File: config.mk
export PLATFORM = asap7
export DESIGN_NAME = imem_arbiter
export DESIGN_NICKNAME = d
export VERILOG_FILES = /design/src/rtl/imem_arbiter.sv
export SDC_FILE = /design/constraint.sdc
export NUM_CORES = 1
export LEC_CHECK = 0
export ABC_AREA = 1
export BUFFER_PORTS_ARGS = -buffer_cell BUFx4_ASAP7_75t_R
export CAP_MARGIN = 25
export CORE_AREA = 0.5 0.5 10.3 10.5
export CORNER = WC
export CTS_BUF_LIST = BUFx8_ASAP7_75t_R BUFx16f_ASAP7_75t_R
export CTS_CLUSTER_SIZE = 24
export DETAILED_ROUTE_END_ITERATION = 6
export DIE_AREA = 0 0 10.8 11
export PLACE_DENSITY = 0.74
export SLEW_MARGIN = 20
export SYNTH_ARGS = -nofsm -noshare
export SYNTH_HDL_FRONTEND = slang
export SYNTH_SLANG_ARGS = --single-unit
File: constraint.sdc
# times in ps, capacitances in fF
create_clock -name clk -period 454 [get_ports clk]
set_input_delay 0 -clock clk [delete_from_list [all_inputs] [get_ports clk]]
set_output_delay 0 -clock clk [all_outputs]
set_load 5 [all_outputs]
File: src/rtl/imem_arbiter.sv
// imem_arbiter: shares the single-ported instruction memory between the processor
// fetch port and the program loader.
//
// After reset the block sits in BOOT, where only the loader may access the memory.
// A load_done pulse moves it to RUN. In RUN each cycle is arbitrated with loader
// priority. A waiting fetch is granted once MAX_BURST loader grants have gone by.
//
// Ports:
//   clk, reset           single clock; reset is asynchronous and active-high
//   fetch_req/addr       fetch request and byte address; held until granted
//   fetch_gnt            fetch granted this cycle (combinational)
//   fetch_valid/instr/err  registered response, one cycle after the grant
//   load_req/addr/data   loader write request, word index and data
//   load_gnt             write performed at the end of this cycle (combinational)
//   load_done            single-cycle pulse marking the end of the boot image
//   booted               high in RUN
//   mem_addr/wdata/we    memory array drive
//   mem_rdata            combinational memory read data
module imem_arbiter #(
  parameter int unsigned ADDR_W    = 7,
  parameter int unsigned MAX_BURST = 4
) (
  input  logic              clk,
  input  logic              reset,
  input  logic              fetch_req,
  input  logic [31:0]       fetch_addr,
  output logic              fetch_gnt,
  output logic              fetch_valid,
  output logic [31:0]       fetch_instr,
  output logic              fetch_err,
  input  logic              load_req,
  input  logic [ADDR_W-1:0] load_addr,
  input  logic [31:0]       load_data,
  output logic              load_gnt,
  input  logic              load_done,
  output logic              booted,
  output logic [ADDR_W-1:0] mem_addr,
  output logic [31:0]       mem_wdata,
  output logic              mem_we,
  input  logic [31:0]       mem_rdata
);

  localparam int unsigned CntW = (MAX_BURST < 1) ? 1 : $clog2(MAX_BURST + 1);
  localparam logic [CntW-1:0] MaxBurstC = CntW'(MAX_BURST);

  typedef enum logic [0:0] {StBoot, StRun} state_e;

  state_e          state_q, state_d;
  logic [CntW-1:0] burst_cnt_q, burst_cnt_d;
  logic            fetch_valid_q, fetch_valid_d;
  logic            fetch_err_q, fetch_err_d;
  logic [31:0]     fetch_instr_q, fetch_instr_d;
  logic            addr_err;

  // Misaligned, or outside the 2^ADDR_W-word array.
  assign addr_err = (fetch_addr[1:0] != 2'b00) | (|fetch_addr[31:ADDR_W+2]);

  // State and arbitration.
  always_comb begin
    state_d     = state_q;
    burst_cnt_d = burst_cnt_q;
    fetch_gnt   = 1'b0;
    load_gnt    = 1'b0;
    case (state_q)
      StBoot: begin
        load_gnt    = load_req;
        burst_cnt_d = '0;
        // A write granted alongside load_done still completes this cycle.
        if (load_done) state_d = StRun;
      end
      StRun: begin
        if (fetch_req && load_req) begin
          // burst_cnt_q counts loader grants taken while fetch has been waiting.
          if (burst_cnt_q < MaxBurstC) begin
            load_gnt    = 1'b1;
            burst_cnt_d = burst_cnt_q + 1'b1;
          end else begin
            fetch_gnt   = 1'b1;
            burst_cnt_d = '0;
          end
        end else begin
          fetch_gnt   = fetch_req;
          load_gnt    = load_req;
          burst_cnt_d = '0;
        end
      end
      default: state_d = StBoot;
    endcase
  end

  // Memory drive; only one of the grants can be active.
  always_comb begin
    mem_addr  = '0;
    mem_wdata = '0;
    mem_we    = 1'b0;
    if (load_gnt) begin
      mem_addr  = load_addr;
      mem_wdata = load_data;
      mem_we    = 1'b1;
    end else if (fetch_gnt) begin
      mem_addr = fetch_addr[ADDR_W+1:2];
    end
  end

  // Fetch response. An error fetch still takes its slot and returns zero data.
  always_comb begin
    fetch_valid_d = fetch_gnt;
    fetch_err_d   = fetch_gnt & addr_err;
    fetch_instr_d = fetch_instr_q;
    if (fetch_gnt) fetch_instr_d = addr_err ? 32'h0 : mem_rdata;
  end

  always_ff @(posedge clk or posedge reset) begin
    if (reset) begin
      state_q       <= StBoot;
      burst_cnt_q   <= '0;
      fetch_valid_q <= 1'b0;
      fetch_err_q   <= 1'b0;
      fetch_instr_q <= 32'h0;
    end else begin
      state_q       <= state_d;
      burst_cnt_q   <= burst_cnt_d;
      fetch_valid_q <= fetch_valid_d;
      fetch_err_q   <= fetch_err_d;
      fetch_instr_q <= fetch_instr_d;
    end
  end

  assign booted      = (state_q == StRun);
  assign fetch_valid = fetch_valid_q;
  assign fetch_err   = fetch_err_q;
  assign fetch_instr = fetch_instr_q;

endmodule

==> metrics.cfg, run 1 <==
[detailed_routing]
drtIter0Drc=42
wl_per_cell_um=1.591
vias=3482
drt-pass1-iter-count=2
route.m4.wl_um=121
routed_via_density=5.842
final_antenna_net_count=0
drt_wl_total_um=948
route.m3.wl_um=448
route.detailed.drc=0
wl_m2_um=315

[cts]
cts_root_buf=BUFx8
htreeDepth=2
path_clk_slew_ps=23
cts.sinks=38
cts_tree=built
cts_buffer_depth=2
clock_latency_ps=68
cts_buffers=5

[synthesis]
synth_area_um2=37.15
synth_cells=274
syn_avg_cell_area_um2=0.1356
ys_seq_area_share_pct=38.78
yosysTopAreaCellShare_pct=38.78
ys_warn_count=1
yosys.area.top_type=DFFASRHQNx1
synthArstFlopShare_pct=100.0
ys_types=22
ys.flop_type=DFFASRHQNx1
ys_top_cells_by_area=DFFASRHQNx1, AOI21x1, AND3x1
ys_ff_latch=38

[global_route]
grt_pass1_wl_um=1523
overflow=0
grt_max_degree=35
track_usage_pct=9.884
grt_pass1_vias=3560

[setup_path]
slowest_delay_ps=94
worstPathMaxFanout=17
crit_chain=INVx3 -> AND2x4 -> NAND2x2 -> BUFx2 -> AND3x1 -> BUFx4
start_kind=register
slowest_stage=DFFASRHQNx1
r2r_setup_slack_ps=79
path_class=reg2out
arrival_ps=426
worstPathRequired_ps=454
end_kind=output pin

[power]
p_total_uw=221.8
power_frac_seq_pct=28.1
clock_power_share_pct=26.3
combPwrFrac_pct=45.5
power.leakage_uw=0.7560
switchingPower_uw=80.27
p_int_uw=140.8
irDropWorstVdd_mv=1.350
p_sw_share_pct=36.19
power_density_nw_per_um2=3636

[flow_run]
maxCapViolCount=0

[floorplan]
ios=185
die_h_um=11
die-width_um=10.80
dieArea_um2=118.8
start_util_pct=39.32
core-area_um2=94.48
rows=36

[sta]
setup_slack_ps=27.81
tightest_slew_ps=216.4
min_period_ps=426.2
fmax_mhz=2346
slew_viol_final=0
finalHoldViolCount=0
finalSetupViolCount=0
finalSetupTns_ps=0
hold_slack_ps=4.700
max_slew_margin_pct=32.37
min_period_over_period_pct=93.87
skew_ps=3.453
rsz0062_at_grt=false

[finish]
drive_gt1_share_pct=49.05
fill_cells=523
antenna_cells=0
multi_input_area_um2=17.35
syn_to_final_growth_pct=64.17
instances_no_fill=596
seq_area_um2=14.41
nets=631

[placement]
port_buffers=184
pre_cts_ws_ps=74.88
placedCellCount=553
dp.final_hpwl_um=739.7
place.gp.congestion=0.5566

[run_status]
status=complete, no violations

[hold_path]
hold_path.class=in2reg

==> path summary, 6_finish.rpt <==
path,endpoint,from,cells past startpoint
min in group asynchronous,fetch_instr[2],reset,4
worst max register to register,fetch_instr[6],burst_cnt_q[2],5
max in group asynchronous,fetch_instr[19],reset,5
worst min-delay path,fetch_instr[0],mem_rdata[0],4
worst max-delay path,mem_wdata[17],booted,6
worst min register to register,fetch_instr[16],fetch_instr[16],3
==> cell type report <==
| class | instances | share of cell area [%] |
|---|---|---|
| tie cells | 38 | 2.725 |
| inverters | 41 | 3.084 |
| multi-input cells | 169 | 28.45 |
| clock inverters | 3 | 0.3347 |
| repair buffers | 230 | 36.91 |
| well taps | 72 | 3.443 |
| clock buffers | 5 | 1.434 |
| flip-flops and latches | 38 | 23.62 |
==> power groups by stage <==
stage	sequential (uW)	combinational, uW	clock [uW]
floorplan	63.4	58.5	0
global placement	63.5	95.9	0
detailed placement	63.6	97.2	0
CTS	62.4	101	59.3
global route	62.7	105	61.4
finish	62.4	101	58.4
==> routing by layer <==
layer	track usage [%]	vias up	share of wire, %
M7	0	-	0
M6	0	0	0
M5	4.154	2	6.5
M4	3.299	98	13
M3	19.52	280	47
M2	21.58	1743	33
M1	-	1359	-
==> timing repair <==
item                                    in CTS  in global routing
gates resized for setup                      0                  1
hold buffers                                35                  0
endpoints found under the hold margin       44                  0
endpoints found under the setup margin       0                 22
setup buffers                                0                  0
==> stage by stage <==
stage	cell area, um^2	utilization (%)
after floorplan	38.77	-
after global routing	60.99	64.55
after global placement	56.99	60.32
after CTS	60.97	64.54
after detailed placement	57.34	60.69
final	60.99	64.55
==> flip-flops by register name (all words and copies together), names as in the netlist <==
register / flops
fetch_valid: 1
booted: 1
fetch_err: 1
burst_cnt_q: 3
fetch_instr: 32
==> cell usage after synthesis (2+ instances only) <==
| library cell | count |
|---|---|
| NAND2x2 | 2 |
| AO22x2 | 7 |
| AOI21x1 | 62 |
| INVx2 | 2 |
| BUFx6f | 3 |
| AND3x1 | 66 |
| BUFx2 | 8 |
| BUFx3 | 6 |
| NOR2x1 | 13 |
| INVx1 | 38 |
| NAND2x1 | 9 |
| AND2x2 | 5 |
| DFFASRHQNx1 | 38 |
| BUFx12f | 7 |
==> worst max-delay path, delay by kind of cell (launching register included) <==
kind | cells | cell delay (ps)
flops | 1 | 94
buf+inv | 3 | 144
simple gates | 3 | 117
==> cell usage in the layout (no fill, tap or decap) <==
cell / count
NAND2x2: 2
AND2x2: 5
NAND3x1: 1
AND3x1: 66
INVx3: 2
NOR2x1: 13
BUFx3: 2
INVx2: 3
BUFx4: 184
DFFASRHQNx1: 38
OR2x2: 1
TIEHIx1: 38
AND2x4: 1
OAI21x1: 1
INVx1: 38
AO22x2: 7
BUFx8: 5
BUFx6f: 3
BUFx10: 1
BUFx2: 40
AOI21x1: 62
NAND2x1: 9
NOR3x1: 1
INVx5: 1
==> cells by family (layout without fill, tap and decap cells) <==
logic type,count (synthesis),count (layout),share of synthesized area (%)
compound gates,70,70,22.53
buf+inv,66,279,14.40
flops,38,38,38.78
other cells,1,38,0.1177
simple gates,99,99,24.18
Power figures use the tool's default switching activity.
==> run 2: changes to the inputs <==
--- a/config.mk
+++ b/config.mk
@@ -8,13 +8,13 @@
 export ABC_AREA = 1
 export BUFFER_PORTS_ARGS = -buffer_cell BUFx4_ASAP7_75t_R
 export CAP_MARGIN = 25
-export CORE_AREA = 0.5 0.5 10.3 10.5
+export CORE_AREA = 0.5 0.5 9.4 9.6
 export CORNER = WC
 export CTS_BUF_LIST = BUFx8_ASAP7_75t_R BUFx16f_ASAP7_75t_R
 export CTS_CLUSTER_SIZE = 24
 export DETAILED_ROUTE_END_ITERATION = 6
-export DIE_AREA = 0 0 10.8 11
-export PLACE_DENSITY = 0.74
+export DIE_AREA = 0 0 9.9 10.1
+export PLACE_DENSITY = 0.86
 export SLEW_MARGIN = 20
 export SYNTH_ARGS = -nofsm -noshare
 export SYNTH_HDL_FRONTEND = slang
==> run 2 against run 1 <==
Effect of this change:
- worst setup slack worse by 0.56 ps
- clock power rose by 2%
- non-clock buffer count fell by 5
==> metrics.cfg, run 2 (synthesis results as in run 1) <==
[hold_path]
hold_depth=3
whs_endpoint=booted
min_from=load_done
hold_path.class=in2reg

[global_route]
grt_pass1_wl_um=1527
overflow=0
track_usage_pct=11.83
grt_max_degree=48
grt_pass1_vias=3439

[cts]
postCtsSetupRepairBufs=0
cts_root_buf=BUFx8
path_clk_slew_ps=22
cts_buffers=5
clock_latency_ps=67
htreeDepth=2
cts_buffer_depth=2
cts_tree=built
cts.sinks=38

[floorplan]
rows=33
start_util_pct=47.08
core-area_um2=78.91
die-width_um=9.900
dieArea_um2=99.99
ios=185
die_h_um=10.10

[sta]
min_period_over_period_pct=94.00
tightest_slew_ps=173.7
min_period_ps=426.7
finalHoldViolCount=0
max_slew_margin_pct=45.73
skew_ps=3.525
slew_viol_final=0
finalSetupViolCount=0
rsz0062_at_grt=false
fmax_mhz=2343
finalSetupTns_ps=0

[power]
clock_power_share_pct=26.8
power_density_nw_per_um2=3690
switchingPower_uw=77.67
power_frac_seq_pct=28.1
irDropWorstVdd_mv=1.750
p_int_uw=143.9
p_sw_share_pct=34.93
combPwrFrac_pct=45.1
power.leakage_uw=0.7469

[finish]
seq_area_um2=14.41
multi_input_area_um2=17.35
largest_reg_flops=32
antenna_cells=0
mostFrequentLayoutCells=BUFx4, AND3x1, AOI21x1
design_area_um2=60.26
fill_cells=399
syn_to_final_growth_pct=62.20
nets=626
layout_commonest_cell=BUFx4
drive_gt1_share_pct=48.55

[setup_path]
worstPathMaxFanout=47
start_kind=register
r2r_setup_slack_ps=77
end_kind=output pin
worstPathRequired_ps=454
reg2reg_to=fetch_instr[15]
startpoint=booted
ff2ff_path_depth=5
arrival_ps=427
path_class=reg2out
r2r_start=burst_cnt_q[2]

[detailed_routing]
wl_per_cell_um=1.611
final_antenna_net_count=0
vias=3573
routed_via_density=6.129
route.detailed.drc=0
drt_wl_total_um=939
drt-pass1-iter-count=2
drtIter0Drc=52

[flow_run]
maxCapViolCount=0

[placement]
dpl_cell_area_um2=56.69
dp.final_hpwl_um=684.7
port_buffers=184
place.gp.congestion=0.5451

[run_status]
status=complete, no violations

[run 2: cell types whose count changed in the layout (fill, tap and decap cells not counted)]
cell    previous run  this run
INVx3              2         3
BUFx8              5         6
INVx2              3         1
BUFx10             1         0
BUFx2             40        37
BUFx6f             3         2
INVx5              1         0
BUFx3              2         1
BUFx5              0         1
INVx1             38        37
[run 2: through the flow]
step	hold slack (ps)	total power (uW)	utilization (%)	std cells	setup slack, ps
global route	5.323	228.9	76.37	583	13.02
floorplan	10.71	121.9	-	311	119.6
CTS	5.218	222.5	76.22	582	5.525
global placement	51.56	159.0	71.84	543	82.62
finish	6.784	222.4	76.37	583	27.25
detailed placement	53.42	159.8	71.84	543	78.53
[run 2: routing by layer]
| metal | track usage [%] | wire length, um | share of wire (%) | vias up |
|---|---|---|---|---|
| M7 | 0 | 0 | 0 | - |
| M6 | 0 | 0 | 0 | 0 |
| M5 | 3.831 | 49 | 5.2 | 0 |
| M4 | 4.837 | 140 | 15 | 90 |
| M3 | 23.77 | 446 | 47 | 359 |
| M2 | 25.53 | 303 | 32 | 1777 |
| M1 | - | - | - | 1347 |
[run 2: power groups by stage]
stage	Combinational [uW]	Clock, uW	Sequential [uW]
after global placement	95.5	0	63.5
after global routing	104	62.0	62.7
after floorplan	58.5	0	63.4
after detailed placement	96.2	0	63.6
final	100	59.5	62.5
after CTS	100	59.9	62.5
[run 2: worst max-delay path, stage by stage, from the launching register on]
cell and delay, ps:
DFFASRHQNx1 94, INVx3 19, AND2x4 32, NAND2x2 31, BUFx6f 67, AND3x1 58, BUFx4 44
[run 2: how the worst max path moves through the flow]
stage,slack [ps],end,depth (start not counted)
2_1_floorplan,120,fetch_instr[9],6
3_3_place_gp,83,fetch_instr[10],5
3_5_place_dp,79,fetch_instr[22],5
4_1_cts,6,mem_wdata[1],6
5_1_grt,13,mem_wdata[2],6
6_report,27,mem_wdata[2],6
[run 2: area by class of cell]
class / instances / share of cell area, %
tie cells: 38 / 2.758
clock buffers: 6 / 1.742
multi-input cells: 169 / 28.79
inverters: 41 / 3.145
well taps: 66 / 3.194
repair buffers: 225 / 36.46
flip-flops and latches: 38 / 23.91
[run 2: timing repair]
item	in CTS	in global routing
endpoints found under the hold margin	33	38
gates resized for setup	0	1
setup endpoints to repair	0	9
hold buffers	33	1
==> run 3: changes to the inputs <==
--- a/config.mk
+++ b/config.mk
@@ -8,13 +8,14 @@
 export ABC_AREA = 1
 export BUFFER_PORTS_ARGS = -buffer_cell BUFx4_ASAP7_75t_R
 export CAP_MARGIN = 25
-export CORE_AREA = 0.5 0.5 9.4 9.6
+export CORE_AREA = 0.5 0.5 9.7 9.9
 export CORNER = WC
 export CTS_BUF_LIST = BUFx8_ASAP7_75t_R BUFx16f_ASAP7_75t_R
 export CTS_CLUSTER_SIZE = 24
 export DETAILED_ROUTE_END_ITERATION = 6
-export DIE_AREA = 0 0 9.9 10.1
-export PLACE_DENSITY = 0.86
+export DIE_AREA = 0 0 10.2 10.4
+export PLACE_DENSITY = 0.82
+export RECOVER_POWER = 50
 export SLEW_MARGIN = 20
 export SYNTH_ARGS = -nofsm -noshare
 export SYNTH_HDL_FRONTEND = slang
==> constraint.sdc (replaced) <==
# times in ps, capacitances in fF
create_clock -name clk -period 450 [get_ports clk]
set_input_delay 0 -clock clk [delete_from_list [all_inputs] [get_ports clk]]
set_output_delay 0 -clock clk [all_outputs]
set_load 5 [all_outputs]
==> run 3 against run 2 <==
Effect of this change:
- power increased by 1.8%
- highest routed layer unchanged
- global-route usage decreased by 1.3 points
- design area increased by 0.70%
- core utilization decreased by 3.9 points
- sequential share of layout area decreased by 0.17 points
- largest power group unchanged
==> metrics.cfg, run 3 (synthesis results as in run 1) <==
[global_route]
track_usage_pct=10.55
grt_pass1_vias=3461
overflow=0
grt_max_degree=51
grt_pass1_wl_um=1461

[detailed_routing]
vias=3525
drt_wl_total_um=916
final_antenna_net_count=0
route.detailed.drc=0
drt-pass1-iter-count=2
routed_via_density=5.975
wl_per_cell_um=1.553
drtIter0Drc=68

[cts]
cts.sinks=38
clock_latency_ps=67
cts_buffer_depth=2
cts_buffers=5
cts_tree=built
htreeDepth=2
path_clk_slew_ps=22
cts_root_buf=BUFx8

[finish]
largest_reg_flops=32
mostFrequentLayoutCells=BUFx4, AND3x1, AOI21x1
drive_gt1_share_pct=48.85
syn_to_final_growth_pct=63.34
fill_cells=472
nets=630
design_area_um2=60.68
layout_commonest_cell=BUFx4
instances_no_fill=590
antenna_cells=0

[placement]
dp.final_hpwl_um=713.3
port_buffers=184
placedCellCount=548
place.gp.congestion=0.5334
dpl_cell_area_um2=57.18

[floorplan]
core-area_um2=83.78
start_util_pct=44.34
rows=34
ios=185
dieArea_um2=106.1
die_h_um=10.40
die-width_um=10.20

[hold_path]
hold_path.class=in2reg

[sta]
finalSetupTns_ps=0
hold_slack_ps=6.889
finalHoldViolCount=0
finalSetupViolCount=0
tightest_slew_ps=171.8
max_slew_margin_pct=46.32
rsz0062_at_grt=false
slew_viol_final=0
min_period_over_period_pct=96.92
min_period_ps=436.1
skew_ps=3.119
fmax_mhz=2293

[setup_path]
worstPathMaxFanout=50
worstPathRequired_ps=450
start_kind=register
crit_chain=INVx3 -> AND2x4 -> NAND2x2 -> BUFx8 -> AND3x1 -> BUFx4
end_kind=output pin
slowest_delay_ps=92
slowest_stage=DFFASRHQNx1
arrival_ps=436
path_class=reg2out

[flow_run]
maxCapViolCount=0

[power]
power_density_nw_per_um2=3729
irDropWorstVdd_mv=1.535
power.leakage_uw=0.7513

[run_status]
status=complete, no violations

run 3: changes by cell type in the layout (fill, tap and decap cells not counted), sizes merged:
cell,change
BUF,+4
INV,+1
run 3: repair_timing:
item	in CTS	in global routing
hold endpoints to repair	40	0
endpoints found under the setup margin	32	2
setup buffers	0	0
cloned	0	0
resized for setup	1	1
hold buffers	35	0
run 3: cell type report:
cell class	count	area [um^2]	share of cell area [%]
clock buffer	6	1.050	1.730
clock inverter	1	0.07290	0.1201
inverter	41	1.866	3.075
multi-input combinational	169	17.35	28.59
sequential	38	14.41	23.74
tap	68	1.983	3.268
tie	38	1.662	2.739
timing repair buffer	229	22.29	36.74
run 3: worst max-delay path: cells and delay by family, from the launching register on:
family        cells  cell delay, ps
flops             1              92
simple gates      3             123
buf+inv           3             146
run 3: final timing paths:
path / slack [ps] / startpoint / to / cells after the start
min reg2reg: 100 / fetch_instr[1] / fetch_instr[1] / 3
max reg2reg: 72 / burst_cnt_q[2] / fetch_instr[27] / 5
max: 14 / booted / mem_wdata[8] / 6
min in group asynchronous: 21 / reset / fetch_instr[11] / 4
min: 7 / mem_rdata[0] / fetch_instr[0] / 4
max in group asynchronous: 241 / reset / fetch_instr[4] / 6
run 3: report_power, final:
group          total, uW  internal (uW)  switching, uW  leakage, uW
registers           63.0           61.1           1.83       0.0788
logic                101           49.1           51.7        0.652
clock network       61.9           36.1           25.8       0.0209
total                226            146           79.3        0.751
run 3: metal layers:
metal  track usage, %  vias to the layer above  part of all wire, %  routed length, um
M1                  -                     1356                    -                  -
M2              22.26                     1781                   31                285
M3              20.02                      284                   47                428
M4              4.610                      104                   14                132
M5              5.366                        0                  7.6                 70
M6                  0                        0                    0                  0
M7                  0                        -                    0                  0
run 3: stage by stage:
step,worst slack (ps),utilization (%),total power (uW)
2_1_floorplan,115.6,-,122.9
3_3_place_gp,76.59,67.73,160.4
3_5_place_dp,68.66,68.26,162.0
4_1_cts,14.15,72.68,227.5
5_1_grt,0.6467,72.43,233.0
6_report,13.88,72.43,226.3
